`src/rtl/uart_rx_core_if.sv`:
```
// -----------------------------------------------------------------------------
// uart_rx_core_if
// Groups the serial line, frame configuration and receive result signals of
// the UART receiver into one bundle.
//
// Signals
//   RX_IN       serial line, idle high (driven by the line / transmitter side)
//   PAR_EN      1 = frame carries a parity bit
//   PAR_TYP     0 = even parity, 1 = odd parity
//   PRESCALE    oversampling clocks per bit (even, 8..2**PRESCALE_W-2)
//   P_DATA      last good received word
//   DATA_VALID  1-cycle strobe, P_DATA updated with a good frame
//   PAR_ERR     1-cycle strobe, parity mismatch, frame dropped
//   STP_ERR     1-cycle strobe, stop bit sampled low, frame dropped
//
// Modports
//   master  side that drives the line and configuration, consumes results
//   slave   the receiver core
// -----------------------------------------------------------------------------
interface uart_rx_core_if #(
    parameter int DATA_WIDTH = 8,
    parameter int PRESCALE_W = 6
);
    logic                  RX_IN;
    logic                  PAR_EN;
    logic                  PAR_TYP;
    logic [PRESCALE_W-1:0] PRESCALE;
    logic [DATA_WIDTH-1:0] P_DATA;
    logic                  DATA_VALID;
    logic                  PAR_ERR;
    logic                  STP_ERR;

    modport master (
        output RX_IN,
        output PAR_EN,
        output PAR_TYP,
        output PRESCALE,
        input  P_DATA,
        input  DATA_VALID,
        input  PAR_ERR,
        input  STP_ERR
    );

    modport slave (
        input  RX_IN,
        input  PAR_EN,
        input  PAR_TYP,
        input  PRESCALE,
        output P_DATA,
        output DATA_VALID,
        output PAR_ERR,
        output STP_ERR
    );
endinterface

```
`src/rtl/uart_rx_core.sv`:
```
// -----------------------------------------------------------------------------
// uart_rx_core
// Serial-to-parallel UART receiver. Oversamples RX_IN at PRESCALE clocks per
// bit and accepts 1 start bit, DATA_WIDTH data bits (LSB first), an optional
// parity bit and 1 stop bit. A good frame updates P_DATA with a one-cycle
// DATA_VALID strobe; a bad frame is dropped with a one-cycle PAR_ERR or
// STP_ERR strobe (STP_ERR wins when both apply).
//
// Ports
//   CLK   oversampling clock (PRESCALE x bit rate)
//   RST   asynchronous, active-low reset
//   bus   uart_rx_core_if.slave: RX_IN, PAR_EN, PAR_TYP, PRESCALE in;
//         P_DATA, DATA_VALID, PAR_ERR, STP_ERR out (all outputs registered)
//
// Build option
//   UART_RX_MAJORITY_EN  when defined, every bit is the majority of the
//                        samples at edge PRESCALE/2-1, /2, /2+1 (decided at
//                        /2+1). When undefined, one sample at PRESCALE/2.
//                        Frame and strobe timing are the same in both builds.
// -----------------------------------------------------------------------------
module uart_rx_core #(
    parameter int DATA_WIDTH = 8,
    parameter int PRESCALE_W = 6
) (
    input  logic          CLK,
    input  logic          RST,
    uart_rx_core_if.slave bus
);

    localparam int BCW = $clog2(DATA_WIDTH + 1);

    typedef enum logic [2:0] {
        ST_IDLE   = 3'd0,
        ST_START  = 3'd1,
        ST_DATA   = 3'd2,
        ST_PARITY = 3'd3,
        ST_STOP   = 3'd4
    } state_e;

`ifdef UART_RX_MAJORITY_EN
    // 2-of-3 vote used to reject single-cycle glitches around the sample point.
    function automatic logic maj3(input logic a, input logic b, input logic c);
        return (a & b) | (a & c) | (b & c);
    endfunction
`endif

    // Synchroniser and its fill tracker: the flops reset to 1, so the first
    // two post-reset values of rx_s are not real line samples.
    logic                  rx_meta_q, rx_meta_d;
    logic                  rx_sync_q, rx_sync_d;
    logic [1:0]            sync_fill_q, sync_fill_d;
    logic                  rx_s;

    // Frame control
    state_e                state_q, state_d;
    logic                  armed_q, armed_d;
    logic [PRESCALE_W-1:0] edge_cnt_q, edge_cnt_d;
    logic [BCW-1:0]        bit_cnt_q, bit_cnt_d;

    // Configuration frozen at start detection
    logic                  par_en_q, par_en_d;
    logic                  par_typ_q, par_typ_d;
    logic [PRESCALE_W-1:0] prescale_q, prescale_d;

    // Datapath
    logic [DATA_WIDTH-1:0] shift_q, shift_d;
    logic                  bit_val_q, bit_val_d;
    logic                  par_bad_q, par_bad_d;
`ifdef UART_RX_MAJORITY_EN
    logic [1:0]            samp_q, samp_d;
`endif

    // Registered outputs
    logic [DATA_WIDTH-1:0] p_data_q, p_data_d;
    logic                  data_valid_q, data_valid_d;
    logic                  par_err_q, par_err_d;
    logic                  stp_err_q, stp_err_d;

    // Bit timing helpers derived from the frozen prescale value
    logic [PRESCALE_W-1:0] half_s;
    logic [PRESCALE_W-1:0] last_s;
    logic                  bit_end_s;

    assign rx_s      = rx_sync_q;
    assign half_s    = {1'b0, prescale_q[PRESCALE_W-1:1]};
    assign last_s    = prescale_q - {{(PRESCALE_W-1){1'b0}}, 1'b1};
    assign bit_end_s = (edge_cnt_q == last_s);

    // Synchroniser next-state: shift the line in, and count two fills.
    always_comb begin
        rx_meta_d   = bus.RX_IN;
        rx_sync_d   = rx_meta_q;
        sync_fill_d = {sync_fill_q[0], 1'b1};
    end

    // Bit sampling: latch the value of the current bit before its end.
    always_comb begin
        bit_val_d = bit_val_q;
`ifdef UART_RX_MAJORITY_EN
        samp_d = samp_q;
        if (state_q == ST_IDLE) begin
            samp_d = samp_q;
        end else if (edge_cnt_q == (half_s - {{(PRESCALE_W-1){1'b0}}, 1'b1})) begin
            samp_d[0] = rx_s;
        end else if (edge_cnt_q == half_s) begin
            samp_d[1] = rx_s;
        end else if (edge_cnt_q == (half_s + {{(PRESCALE_W-1){1'b0}}, 1'b1})) begin
            bit_val_d = maj3(samp_q[0], samp_q[1], rx_s);
        end else begin
            bit_val_d = bit_val_q;
        end
`else
        if ((state_q != ST_IDLE) && (edge_cnt_q == half_s)) begin
            bit_val_d = rx_s;
        end else begin
            bit_val_d = bit_val_q;
        end
`endif
    end

    // Frame FSM next-state, counters, datapath and output strobes.
    always_comb begin
        state_d      = state_q;
        armed_d      = armed_q;
        edge_cnt_d   = edge_cnt_q;
        bit_cnt_d    = bit_cnt_q;
        par_en_d     = par_en_q;
        par_typ_d    = par_typ_q;
        prescale_d   = prescale_q;
        shift_d      = shift_q;
        par_bad_d    = par_bad_q;
        p_data_d     = p_data_q;
        data_valid_d = 1'b0;
        par_err_d    = 1'b0;
        stp_err_d    = 1'b0;

        // Arm only on a genuine idle-high sample seen while waiting.
        if ((state_q == ST_IDLE) && sync_fill_q[1] && rx_s) begin
            armed_d = 1'b1;
        end else begin
            armed_d = armed_q;
        end

        // Edge counter runs over 0..PRESCALE-1 inside a frame, held at 0 in IDLE.
        if (state_q == ST_IDLE) begin
            edge_cnt_d = '0;
        end else if (bit_end_s) begin
            edge_cnt_d = '0;
        end else begin
            edge_cnt_d = edge_cnt_q + {{(PRESCALE_W-1){1'b0}}, 1'b1};
        end

        case (state_q)
            ST_IDLE: begin
                if (armed_q && !rx_s) begin
                    // The detect cycle is edge 0 of the start bit, so the
                    // counter moves on to 1; this keeps back-to-back frames
                    // free of any per-frame cycle drift.
                    state_d    = ST_START;
                    edge_cnt_d = {{(PRESCALE_W-1){1'b0}}, 1'b1};
                    bit_cnt_d  = '0;
                    par_en_d   = bus.PAR_EN;
                    par_typ_d  = bus.PAR_TYP;
                    prescale_d = bus.PRESCALE;
                    par_bad_d  = 1'b0;
                end else begin
                    state_d = ST_IDLE;
                end
            end

            ST_START: begin
                if (bit_end_s) begin
                    // A start bit that reads high at the sample point is a glitch.
                    if (bit_val_q) begin
                        state_d = ST_IDLE;
                    end else begin
                        state_d = ST_DATA;
                    end
                end else begin
                    state_d = ST_START;
                end
            end

            ST_DATA: begin
                if (bit_end_s) begin
                    shift_d = {bit_val_q, shift_q[DATA_WIDTH-1:1]};
                    if (bit_cnt_q == BCW'(DATA_WIDTH - 1)) begin
                        bit_cnt_d = '0;
                        state_d   = par_en_q ? ST_PARITY : ST_STOP;
                    end else begin
                        bit_cnt_d = bit_cnt_q + {{(BCW-1){1'b0}}, 1'b1};
                    end
                end else begin
                    state_d = ST_DATA;
                end
            end

            ST_PARITY: begin
                if (bit_end_s) begin
                    par_bad_d = bit_val_q ^ (^shift_q) ^ par_typ_q;
                    state_d   = ST_STOP;
                end else begin
                    state_d = ST_PARITY;
                end
            end

            ST_STOP: begin
                if (bit_end_s) begin
                    state_d = ST_IDLE;
                    if (!bit_val_q) begin
                        // Low stop bit: possibly a break, so wait for the
                        // line to return high before accepting a new start.
                        stp_err_d = 1'b1;
                        armed_d   = 1'b0;
                    end else if (par_bad_q) begin
                        par_err_d = 1'b1;
                    end else begin
                        data_valid_d = 1'b1;
                        p_data_d     = shift_q;
                    end
                end else begin
                    state_d = ST_STOP;
                end
            end

            default: begin
                state_d    = ST_IDLE;
                edge_cnt_d = '0;
                bit_cnt_d  = '0;
            end
        endcase
    end

    // State and datapath registers with asynchronous active-low reset.
    always_ff @(posedge CLK or negedge RST) begin
        if (!RST) begin
            rx_meta_q    <= 1'b1;
            rx_sync_q    <= 1'b1;
            sync_fill_q  <= 2'b00;
            state_q      <= ST_IDLE;
            armed_q      <= 1'b0;
            edge_cnt_q   <= '0;
            bit_cnt_q    <= '0;
            par_en_q     <= 1'b0;
            par_typ_q    <= 1'b0;
            prescale_q   <= '0;
            shift_q      <= '0;
            bit_val_q    <= 1'b0;
            par_bad_q    <= 1'b0;
`ifdef UART_RX_MAJORITY_EN
            samp_q       <= 2'b00;
`endif
            p_data_q     <= '0;
            data_valid_q <= 1'b0;
            par_err_q    <= 1'b0;
            stp_err_q    <= 1'b0;
        end else begin
            rx_meta_q    <= rx_meta_d;
            rx_sync_q    <= rx_sync_d;
            sync_fill_q  <= sync_fill_d;
            state_q      <= state_d;
            armed_q      <= armed_d;
            edge_cnt_q   <= edge_cnt_d;
            bit_cnt_q    <= bit_cnt_d;
            par_en_q     <= par_en_d;
            par_typ_q    <= par_typ_d;
            prescale_q   <= prescale_d;
            shift_q      <= shift_d;
            bit_val_q    <= bit_val_d;
            par_bad_q    <= par_bad_d;
`ifdef UART_RX_MAJORITY_EN
            samp_q       <= samp_d;
`endif
            p_data_q     <= p_data_d;
            data_valid_q <= data_valid_d;
            par_err_q    <= par_err_d;
            stp_err_q    <= stp_err_d;
        end
    end

    assign bus.P_DATA     = p_data_q;
    assign bus.DATA_VALID = data_valid_q;
    assign bus.PAR_ERR    = par_err_q;
    assign bus.STP_ERR    = stp_err_q;

endmodule

```
`src/flat_wrapper.sv`:
```
// flat-port wrapper written by rule: the top's interface ports become plain ports
module uart_rx_core_flat 
#(
    parameter int DATA_WIDTH = 8,
    parameter int PRESCALE_W = 6
)
  (CLK, RST, bus_RX_IN, bus_PAR_EN, bus_PAR_TYP, bus_PRESCALE, bus_P_DATA, bus_DATA_VALID, bus_PAR_ERR, bus_STP_ERR);
  uart_rx_core_if #(.DATA_WIDTH(DATA_WIDTH), .PRESCALE_W(PRESCALE_W)) bus_i ();
  input  logic CLK;
  input  logic RST;
  input wire logic [$bits(bus_i.RX_IN)-1:0] bus_RX_IN;
  input wire logic [$bits(bus_i.PAR_EN)-1:0] bus_PAR_EN;
  input wire logic [$bits(bus_i.PAR_TYP)-1:0] bus_PAR_TYP;
  input wire logic [$bits(bus_i.PRESCALE)-1:0] bus_PRESCALE;
  output wire logic [$bits(bus_i.P_DATA)-1:0] bus_P_DATA;
  output wire logic [$bits(bus_i.DATA_VALID)-1:0] bus_DATA_VALID;
  output wire logic [$bits(bus_i.PAR_ERR)-1:0] bus_PAR_ERR;
  output wire logic [$bits(bus_i.STP_ERR)-1:0] bus_STP_ERR;
  assign bus_i.RX_IN = bus_RX_IN;
  assign bus_i.PAR_EN = bus_PAR_EN;
  assign bus_i.PAR_TYP = bus_PAR_TYP;
  assign bus_i.PRESCALE = bus_PRESCALE;
  assign bus_P_DATA = bus_i.P_DATA;
  assign bus_DATA_VALID = bus_i.DATA_VALID;
  assign bus_PAR_ERR = bus_i.PAR_ERR;
  assign bus_STP_ERR = bus_i.STP_ERR;
  uart_rx_core #(.DATA_WIDTH(DATA_WIDTH), .PRESCALE_W(PRESCALE_W)) u_core (.CLK(CLK), .RST(RST), .bus(bus_i));
endmodule
```
`config.mk`:
```
export PLATFORM = ihp-sg13g2
export DESIGN_NAME = uart_rx_core_flat
export DESIGN_NICKNAME = d
export VERILOG_FILES = /design/src/rtl/uart_rx_core_if.sv /design/src/rtl/uart_rx_core.sv /design/src/flat_wrapper.sv
export SDC_FILE = /design/constraint.sdc
export NUM_CORES = 1
export LEC_CHECK = 0
export ABC_AREA = 1
export BUFFER_PORTS_ARGS = -buffer_cell sg13g2_buf_4
export CAP_MARGIN = 25
export CORE_ASPECT_RATIO = 1.5
export CORE_UTILIZATION = 58
export CTS_CLUSTER_DIAMETER = 60
export CTS_CLUSTER_SIZE = 5
export DETAILED_ROUTE_END_ITERATION = 8
export GPL_ROUTABILITY_DRIVEN = 1
export PLACE_DENSITY = 0.81
export SLEW_MARGIN = 20
export SYNTH_ARGS = -nofsm -noshare
export SYNTH_HDL_FRONTEND = slang
export SYNTH_SLANG_ARGS = --single-unit
```
`constraint.sdc`:
```
create_clock -name CLK -period 1.39 [get_ports CLK]
set_input_delay 0.2085 -clock CLK [delete_from_list [all_inputs] [get_ports CLK]]
set_output_delay 0.2085 -clock CLK [all_outputs]
set_load 0.1 [all_outputs]
```
==> results of run 1 <==
## sequential cells by signal, summed over array words and instances (netlist names), 2 cells and up
signal	count
u_core.state_q	3
u_core.shift_q	8
u_core.sync_fill_q	2
u_core.bit_cnt_q	4
u_core.edge_cnt_q	6
u_core.bus.P_DATA	8
u_core.prescale_q	6
## report_power, final
part	internal (µW)	total, µW	switching [µW]
sequential	2220	2400	185
clock	240	511	271
combinational	473	1100	623
total	2930	4010	1080
## repair_timing
| action | in CTS | in global routing |
|---|---|---|
| endpoints found under the setup margin | 0 | 27 |
| gates resized for setup | 0 | 11 |
| setup buffers | 0 | 2 |
| hold endpoints to repair | 0 | 0 |
## area by class of cell
class	instances	area, µm²
Inverter	30	165
Multi-Input combinational cell	191	1750
Sequential cell	47	2300
Clock buffer	9	131
Clock inverter	1	5.44
Tie cell	1	7.26
Timing Repair Buffer	43	488
Fill cell	350	2250
## how the worst max path moves through the flow
stage | from | end | slack, ns | cells after the start
2_1_floorplan | u_core.prescale_q[1] | u_core.shift_q[0] | 0.20 | 10
3_3_place_gp | u_core.prescale_q[1] | u_core.state_q[2] | 0.11 | 12
3_5_place_dp | u_core.prescale_q[1] | u_core.state_q[2] | 0.06 | 11
4_1_cts | u_core.prescale_q[1] | u_core.state_q[2] | 0.04 | 11
5_1_grt | u_core.prescale_q[1] | u_core.bus.P_DATA[2] | 0.003 | 11
6_report | u_core.prescale_q[1] | u_core.shift_q[1] | 0.11 | 10
## cell usage in the layout (no fill, tap or decap)
master / instances
tiehi: 1
xnor2_1: 17
nand3_1: 14
inv_2: 1
dfrbpq_2: 1
nand2b_1: 2
mux2_1: 3
a21oi_1: 15
nor2b_2: 1
o21ai_1: 8
nor2_2: 2
buf_1: 15
nand2_2: 9
nor2b_1: 6
dfrbpq_1: 46
nor4_1: 1
nand4_1: 10
a22oi_1: 1
nand3b_1: 2
nor3_1: 11
xor2_1: 1
inv_1: 30
buf_4: 32
buf_2: 5
nor2_1: 32
nand2_1: 56
## logic make-up (layout without fill, tap and decap cells)
group,after synthesis,count (layout),share of synthesized area
muxes,3,3,0.0128
xor gates and xnor gates,18,18,0.0614
AOI/OAI and AO/OA,24,24,0.0516
DFF,47,47,0.541
other,1,1,0.00171
and+or+nand+nor,146,146,0.282
buffers and inverters,35,83,0.0494
## metrics by stage
step	area [µm²]	power (µW)	cells	hold slack (ns)	utilization
6_report	4850	4010	322	0.103	0.683
5_1_grt	4850	4230	322	0.0851	0.683
4_1_cts	4800	3980	320	0.0982	0.676
3_5_place_dp	4670	3470	310	0.186	0.657
3_3_place_gp	4670	3440	310	0.184	0.657
2_1_floorplan	4260	3190	274	0.184	-
## per-layer routing
metal   vias up  global-route usage  part of all wire
Metal5        -                   0                 0
Metal4        2             0.00489             0.042
Metal3       52              0.0843              0.36
Metal2      808               0.194              0.60
Metal1     1014                   -                 -
==> flow_summary.toml, run 1 <==
[setup_path]
path_common_cell = "nand2_2"
crit_path_max_incr_delay_ns = 0.22
rr_worst_depth = 10
cp_slowest_cell = "dfrbpq_2"
path_max_fanout = 7
critPathBufInv = 1
crit-reg2reg-launch = "u_core.prescale_q[1]"
cp.required_ns = 1.49
r2r_end = "u_core.shift_q[1]"
worst_setup_path_start_kind = "flip-flop"
cp_top_family = "simple AND/OR/NAND/NOR gates"
crit_chain = "nor2_2, nand3_1, nand2_2, nand2_2, nand2_2, nand2_2, nor2_2, nand2_2, buf_1, o21ai_1"
arrival_ns = 1.38
crit_path_end_kind = "flip-flop"
worst-setup-path-type = "flip-flop to flip-flop"
r2r_slack_ns = 0.11

[global_route]
grt_pass1_vias = 1846
grt.total_usage = 0.0674
antenna_found_initial = 0
grt_max_degree = 9
grt_pass1_wl_um = 10800
grt_overflow_total = 0

[drt]
finalWirelength_um = 6660
viasPerCell = 5.83
drtIter0Drc = 160
ant_nets = 0
drt_first_pass_iters = 4
routed-wl-metal4_um = 278
metal3_length_um = 2380
wl_per_cell_um = 20.7
metal2_length_um = 3990
drcViolationCount = 0
num_vias = 1876

[hold_path]
holdCritStartpoint = "bus_RX_IN"
min_path_type = "primary input to flip-flop"
hold_path_end = "u_core.rx_meta_q"
holdPathStages = 2

[cts]
cts_buffers = 9
clkTransAtPathRegs_ns = 0.05
root_buffer = "buf_4"
cts_max_level = 3
insertion_delay_ns = 0.23
cts_buffer_depth = 2
cts_tree = "done"
hold_buffers = 0
cts_sinks = 47

[flow_run]
max-cap-violations = 0

[timing]
fin_skew_ns = 0.00618
max_freq_mhz = 783
finalSetupViolCount = 0
tightest_slew_ns = 0.288
layout_setup_ws_ns = 0.112
drv_fanout = 0
period_needed_ns = 1.28
hold_viol_final = 0
fin_crit_sh = 0.919
relSlewSlack = 0.885
slew_violations = 0
tns_ns = 0
rsz0062_at_grt = "false"

[pwr]
peakVddDrop_v = 0.00478
p_leak_uw = 0.165
power.density_mw_per_mm2 = 826

[die]
start_util = 0.599
core.rowCount = 27
core-area_mm2 = 0.00710
ios = 22
die_width_um = 105
die_h_um = 140
taps = 0
dieArea_mm2 = 0.0147

[cells_and_area]
diodes = 0
drive_gt1_frac = 0.158
final_nets = 334
areaGrowthSynthToFinish_pct = 14.0

[synth]
synth.most_common_cell = "nand2_1"
syn_area_per_cell_um2 = 15.5
yosysTopAreaCellShare = 0.541
synth_area_leader_cell = "dfrbpq_1"
yosys_warnings = 1
synth_cells = 274
ys.flop_type = "dfrbpq_1"
synth_area_leaders = "dfrbpq_1, nand2_1, xnor2_1"
syn_nets = 285
yosysUniqueCellTypes = 24
ys_seq_area_frac = 0.541
synthTopCellsByCount = "nand2_1, dfrbpq_1, nor2_1"
syn_area_mm2 = 0.00426
ys_ff_latch = 47

[placed_design]
dp_hpwl_um = 5230
gp_congestion = 0.455
place_ws_ns = 0.0562
io_buffers = 21

[run_status]
outcome = "complete, no violations"
Note: power is estimated with default switching activity, not from simulation.
==> inputs of run 2 (changes only) <==
Settings changed: ABC_AREA 1 to default.
==> run 2 against run 1 <==
  * The flow now finishes with violations (setup timing)
  * Power shrank 0.73%
  * Critical path type unchanged
  * Routed wire length grew 3.5%
  * Clock skew grew 0.00060 ns
  * Cell count shrank 17%
  * Non-clock buffer count grew 16
  * Via count shrank 10%
  * Flip-flop and latch count is the same
  * Register-to-register slack lost 0.15 ns
  * Synthesized cell count shrank 26%
  * Largest power group unchanged
  * Critical path depth shrank 1
  * Critical endpoint is now u_core.edge_cnt_q[0]
==> flow_summary.toml, run 2 <==
[cts]
cts_max_level = 3
cts_buffer_depth = 2
clkTransAtPathRegs_ns = 0.05
cts_buffers = 9
cts_sinks = 47
hold_buffers = 0
cts_tree = "done"
insertion_delay_ns = 0.23
root_buffer = "buf_4"

[die]
die_h_um = 138
core.rowCount = 26
ios = 22
taps = 0
start_util = 0.610
core-area_mm2 = 0.00670
die_width_um = 104
dieArea_mm2 = 0.0143

[synth]
syn_nets = 213
synth_area_leader_cell = "dfrbpq_1"
synth.most_common_cell = "dfrbpq_1"
ys.flop_type = "dfrbpq_1"
synthTopCellsByCount = "dfrbpq_1, mux2_1, nor2_1, xnor2_1, o21ai_1"
syn_area_mm2 = 0.00409
ys_ff_latch = 47
synth_area_leaders = "dfrbpq_1, mux2_1, xnor2_1"
syn_area_per_cell_um2 = 20.2
yosysTopAreaCellShare = 0.564
yosysUniqueCellTypes = 31
yosys_warnings = 1
synth_cells = 202
ys_seq_area_frac = 0.564

[cells_and_area]
areaGrowthSynthToFinish_pct = 18.8
utilization = 0.725
final_cell_mix = "dfrbpq_1, buf_1, buf_4"
drive_gt1_frac = 0.199
layout.cells.most_common = "dfrbpq_1"
diodes = 0
final_nets = 278

[global_route]
antenna_found_initial = 0
grt_pass1_wl_um = 11000
grt.total_usage = 0.0712
grt_pass1_vias = 1629
grt_overflow_total = 0
grt_max_degree = 9

[run_status]
outcome = "complete, but fails checks"
violations = "setup timing"

[setup_path]
crit_path_max_incr_delay_ns = 0.20
cp_slowest_cell = "dfrbpq_2"
arrival_ns = 1.53
cp.required_ns = 1.49
worst_setup_path_start_kind = "flip-flop"
path_max_fanout = 6
cp_top_family = "simple AND/OR/NAND/NOR gates"
worst-setup-path-type = "flip-flop to flip-flop"
critPathBufInv = 3
crit_path_end_kind = "flip-flop"
crit_chain = "nor4_2, xnor2_1, a221oi_1, buf_1, or3_1, buf_1, o21ai_1, buf_4, o21ai_1"

[drt]
num_vias = 1685
drtIter0Drc = 100
drt_first_pass_iters = 4
viasPerCell = 6.33
ant_nets = 0
finalWirelength_um = 6890
wl_per_cell_um = 25.9
drcViolationCount = 0

[timing]
fin_crit_sh = 1.03
tightest_slew_ns = 0.255
fin_skew_ns = 0.00678
relSlewSlack = 0.898
max_freq_mhz = 700
slew_violations = 0
finalSetupViolCount = 18
layout_setup_ws_ns = -0.0391
period_needed_ns = 1.43
drv_fanout = 0
hold_viol_final = 0
rsz0062_at_grt = "true"

[placed_design]
gp_congestion = 0.469
dp_hpwl_um = 5260
io_buffers = 21
place_ws_ns = -0.0720

[pwr]
power.density_mw_per_mm2 = 820
peakVddDrop_v = 0.00707
p_leak_uw = 0.146

[flow_run]
max-cap-violations = 0

[hold_path]
min_path_type = "primary input to flip-flop"
==> run 2: path summary, 6_finish.rpt <==
path	from	end	slack (ns)	cells after the start
min in group asynchronous	RST	u_core.bus.PAR_ERR	0.20	1
worst max register to register	u_core.prescale_q[0]	u_core.edge_cnt_q[0]	-0.04	9
worst min register to register	u_core.rx_meta_q	u_core.rx_s	0.20	0
max in group asynchronous	RST	u_core.shift_q[3]	0.76	3
worst max-delay path	u_core.prescale_q[0]	u_core.edge_cnt_q[0]	-0.04	9
worst min-delay path	bus_RX_IN	u_core.rx_meta_q	0.1	2
==> run 2: area by class of cell <==
class,instances,area [µm²]
clock buffers,9,131
inverters,10,54.4
fillers,291,1840
tie cells,1,7.26
flip-flops and latches,47,2310
clock inverters,1,5.44
multi-input cells,139,1710
repair buffers,59,640
==> run 2: cell families after synthesis <==
logic type,share of synthesized area
XOR/XNOR,0.0817
multiplexers,0.116
other,0.00178
buffers and inverters,0.0302
flip-flops,0.564
AO/OA/AOI/OAI,0.0635
AND/OR/NAND/NOR,0.143
==> run 2: through the flow <==
| stage | instance area, µm² | std cells | hold slack (ns) | total power, µW | setup TNS (ns) |
|---|---|---|---|---|---|
| 5_1_grt | 4860 | 266 | 0.0677 | 4170 | -2.36 |
| 3_5_place_dp | 4570 | 247 | 0.187 | 3340 | -0.634 |
| 2_1_floorplan | 4090 | 202 | 0.184 | 3020 | 0 |
| 3_3_place_gp | 4570 | 247 | 0.186 | 3270 | 0 |
| 6_report | 4860 | 266 | 0.0961 | 3980 | -0.522 |
| 4_1_cts | 4780 | 262 | 0.0868 | 3890 | -0.0102 |
==> run 2: worst reg2reg max path, delay by kind of cell (launching register included) <==
| kind | cells | stage delay (ns) |
|---|---|---|
| flops | 1 | 0.20 |
| xor+xnor | 1 | 0.11 |
| compound gates | 3 | 0.31 |
| simple gates | 2 | 0.33 |
| buf+inv | 3 | 0.33 |
==> run 2: where the power goes <==
part	total (µW)	switching, µW	internal (µW)
Clock	512	272	240
Sequential	2310	153	2160
Combinational	1150	595	557
==> run 2: timing repair <==
| item | CTS | global route |
|---|---|---|
| setup buffers | 5 | 4 |
| pin swaps | 7 | 9 |
| resized for setup | 5 | 10 |
| endpoints found under the setup margin | 17 | 30 |
==> run 2: per-layer routing <==
| metal | track usage | vias to the layer above | routed length, µm |
|---|---|---|---|
| Metal4 | 0.00401 | 0 | 463 |
| Metal5 | 0 | - | 0 |
| Metal3 | 0.0846 | 68 | 2310 |
| Metal2 | 0.213 | 756 | 4120 |
| Metal1 | - | 861 | - |
==> inputs of run 3 (changes only) <==
Settings changed: GPL_ROUTABILITY_DRIVEN 1 to default, RECOVER_POWER from default to 100.
==> run 3 against run 2 <==
  * The run still ends with setup timing unresolved
  * Clock skew is 0.00080 ns higher
  * Largest power group unchanged
  * Global-route usage stayed put
  * Non-clock buffer count stayed put
  * Register-to-register slack hardly changed
  * Sequential share of layout area is 0.87 points higher
  * Die area stayed put
  * Critical path type unchanged
  * Cell count stayed put
  * Routed wire length is 0.19% lower
  * Sequential power hardly changed
  * Clock-buffer cell count stayed put
==> flow_summary.toml, run 3 (synthesized netlist as in run 2, its figures left out) <==
[die]
taps = 0
die_width_um = 104
start_util = 0.610
ios = 22
core.rowCount = 26
core-area_mm2 = 0.00670
die_h_um = 138
dieArea_mm2 = 0.0143

[drt]
num_vias = 1700
drcViolationCount = 0
drt_first_pass_iters = 4
ant_nets = 0
drtIter0Drc = 92
finalWirelength_um = 6880
wl_per_cell_um = 25.8
viasPerCell = 6.39

[cts]
insertion_delay_ns = 0.23
cts_max_level = 3
cts_buffer_depth = 2
clkTransAtPathRegs_ns = 0.05
hold_buffers = 0
root_buffer = "buf_4"
cts_buffers = 9
cts_sinks = 47
cts_tree = "done"

[setup_path]
r2r_slack_ns = -0.04
crit_chain = "nor4_2, xnor2_1, a221oi_1, buf_1, or3_1, buf_1, o21ai_1, buf_4, o21ai_1"
crit_path_end_kind = "flip-flop"
critPathBufInv = 3
worst_setup_path_start_kind = "flip-flop"
cp.required_ns = 1.49
rr_worst_depth = 9
cp_top_family = "simple AND/OR/NAND/NOR gates"
cp.depth = 9
crit-reg2reg-launch = "u_core.prescale_q[0]"
worst-setup-path-type = "flip-flop to flip-flop"
arrival_ns = 1.53
r2r_end = "u_core.edge_cnt_q[0]"
crit_path_max_incr_delay_ns = 0.20
path_max_fanout = 6
cp_slowest_cell = "dfrbpq_2"

[cells_and_area]
fill_cells = 299
drive_gt1_frac = 0.150
areaGrowthSynthToFinish_pct = 16.7
diodes = 0
fin_cells = 266
final_nets = 278
final_cell_mix = "buf_1, dfrbpq_1, mux2_1"

[run_status]
violations = "setup timing"
outcome = "complete, but fails checks"

[pwr]
power.share.clock = 0.129
p_leak_uw = 0.148
p_int_uw = 2960
p_switching_uw = 1020
peakVddDrop_v = 0.00705
power_switching_share = 0.257
combPwrFrac = 0.289
p_seq_frac = 0.582
power.density_mw_per_mm2 = 835

[timing]
period_needed_ns = 1.43
rsz0062_at_grt = "true"
relSlewSlack = 0.830
finalSetupViolCount = 18
drv_fanout = 0
fin_crit_sh = 1.03
layout_setup_ws_ns = -0.0387
max_freq_mhz = 700
hold_viol_final = 0
tns_ns = -0.508
slew_violations = 0
tightest_slew_ns = 0.425
fin_skew_ns = 0.00758

[placed_design]
dp_hpwl_um = 5260
io_buffers = 21
gp_congestion = 0.469
place_ws_ns = -0.0720
placed_cells = 247

[hold_path]
holdCritStartpoint = "bus_PRESCALE[0]"
holdPathStages = 3
hold_path_end = "u_core.prescale_q[0]"
min_path_type = "primary input to flip-flop"

[global_route]
grt_overflow_total = 0
antenna_found_initial = 0
grt_max_degree = 9
grt_pass1_wl_um = 11000
grt_pass1_vias = 1629
grt.total_usage = 0.0712

[flow_run]
max-cap-violations = 0
==> run 3: worst register-to-register path, stage by stage, from the launching register on <==
cell	delay, ns
dfrbpq_2	0.20
nor4_2	0.20
xnor2_1	0.11
a221oi_1	0.17
buf_1	0.12
or3_1	0.13
buf_1	0.10
o21ai_1	0.05
buf_4	0.11
o21ai_1	0.09
==> run 3: how the worst max path moves through the flow <==
| stage | startpoint | to | slack [ns] |
|---|---|---|---|
| 3_5_place_dp | u_core.prescale_q[0] | u_core.bus.P_DATA[1] | -0.07 |
| 6_report | u_core.prescale_q[0] | u_core.edge_cnt_q[0] | -0.04 |
| 4_1_cts | u_core.prescale_q[0] | u_core.shift_q[6] | -0.005 |
| 3_3_place_gp | u_core.prescale_q[0] | u_core.bit_cnt_q[2] | 0.04 |
| 5_1_grt | u_core.prescale_q[0] | u_core.edge_cnt_q[0] | -0.14 |
| 2_1_floorplan | u_core.prescale_q[1] | u_core.bus.P_DATA[0] | 0.006 |
==> run 3: final cells by class <==
cell class	count	area (µm²)	share of cell area
inverters	10	54.4	0.0114
clock inverters	1	5.44	0.00114
tie cells	1	7.26	0.00152
multi-input cells	139	1710	0.358
flip-flops and latches	47	2310	0.484
clock buffers	9	131	0.0274
repair buffers	59	553	0.116
==> run 3: timing repair <==
action / in CTS / in global routing
setup buffers: 5 / 4
setup endpoints to repair: 17 / 30
hold endpoints to repair: 0 / 0
resized for setup: 5 / 10
pin swaps: 7 / 9
==> run 3: through the flow <==
stage / power (µW) / hold WS [ns] / utilization / area (µm²)
finish: 3980 / 0.141 / 0.712 / 4770
global route: 4170 / 0.116 / 0.712 / 4770
floorplan: 3020 / 0.184 / - / 4090
global placement: 3270 / 0.186 / 0.683 / 4570
CTS: 3890 / 0.0868 / 0.713 / 4780
detailed placement: 3340 / 0.187 / 0.683 / 4570
==> run 3: power by group through the flow <==
stage / registers [µW] / logic [µW] / clock network [µW]
CTS: 2310 / 1060 / 523
global placement: 2320 / 960 / 0
floorplan: 2310 / 716 / 0
detailed placement: 2330 / 1010 / 0
global route: 2330 / 1260 / 577
finish: 2320 / 1150 / 514
==> run 3: layer usage <==
metal   vias to the layer above  GRT usage  routed length, µm
Metal1                      861          -                  -
Metal2                      770      0.213               4130
Metal3                       69     0.0846               2310
Metal4                        0    0.00401                440
Metal5                        -          0                  0
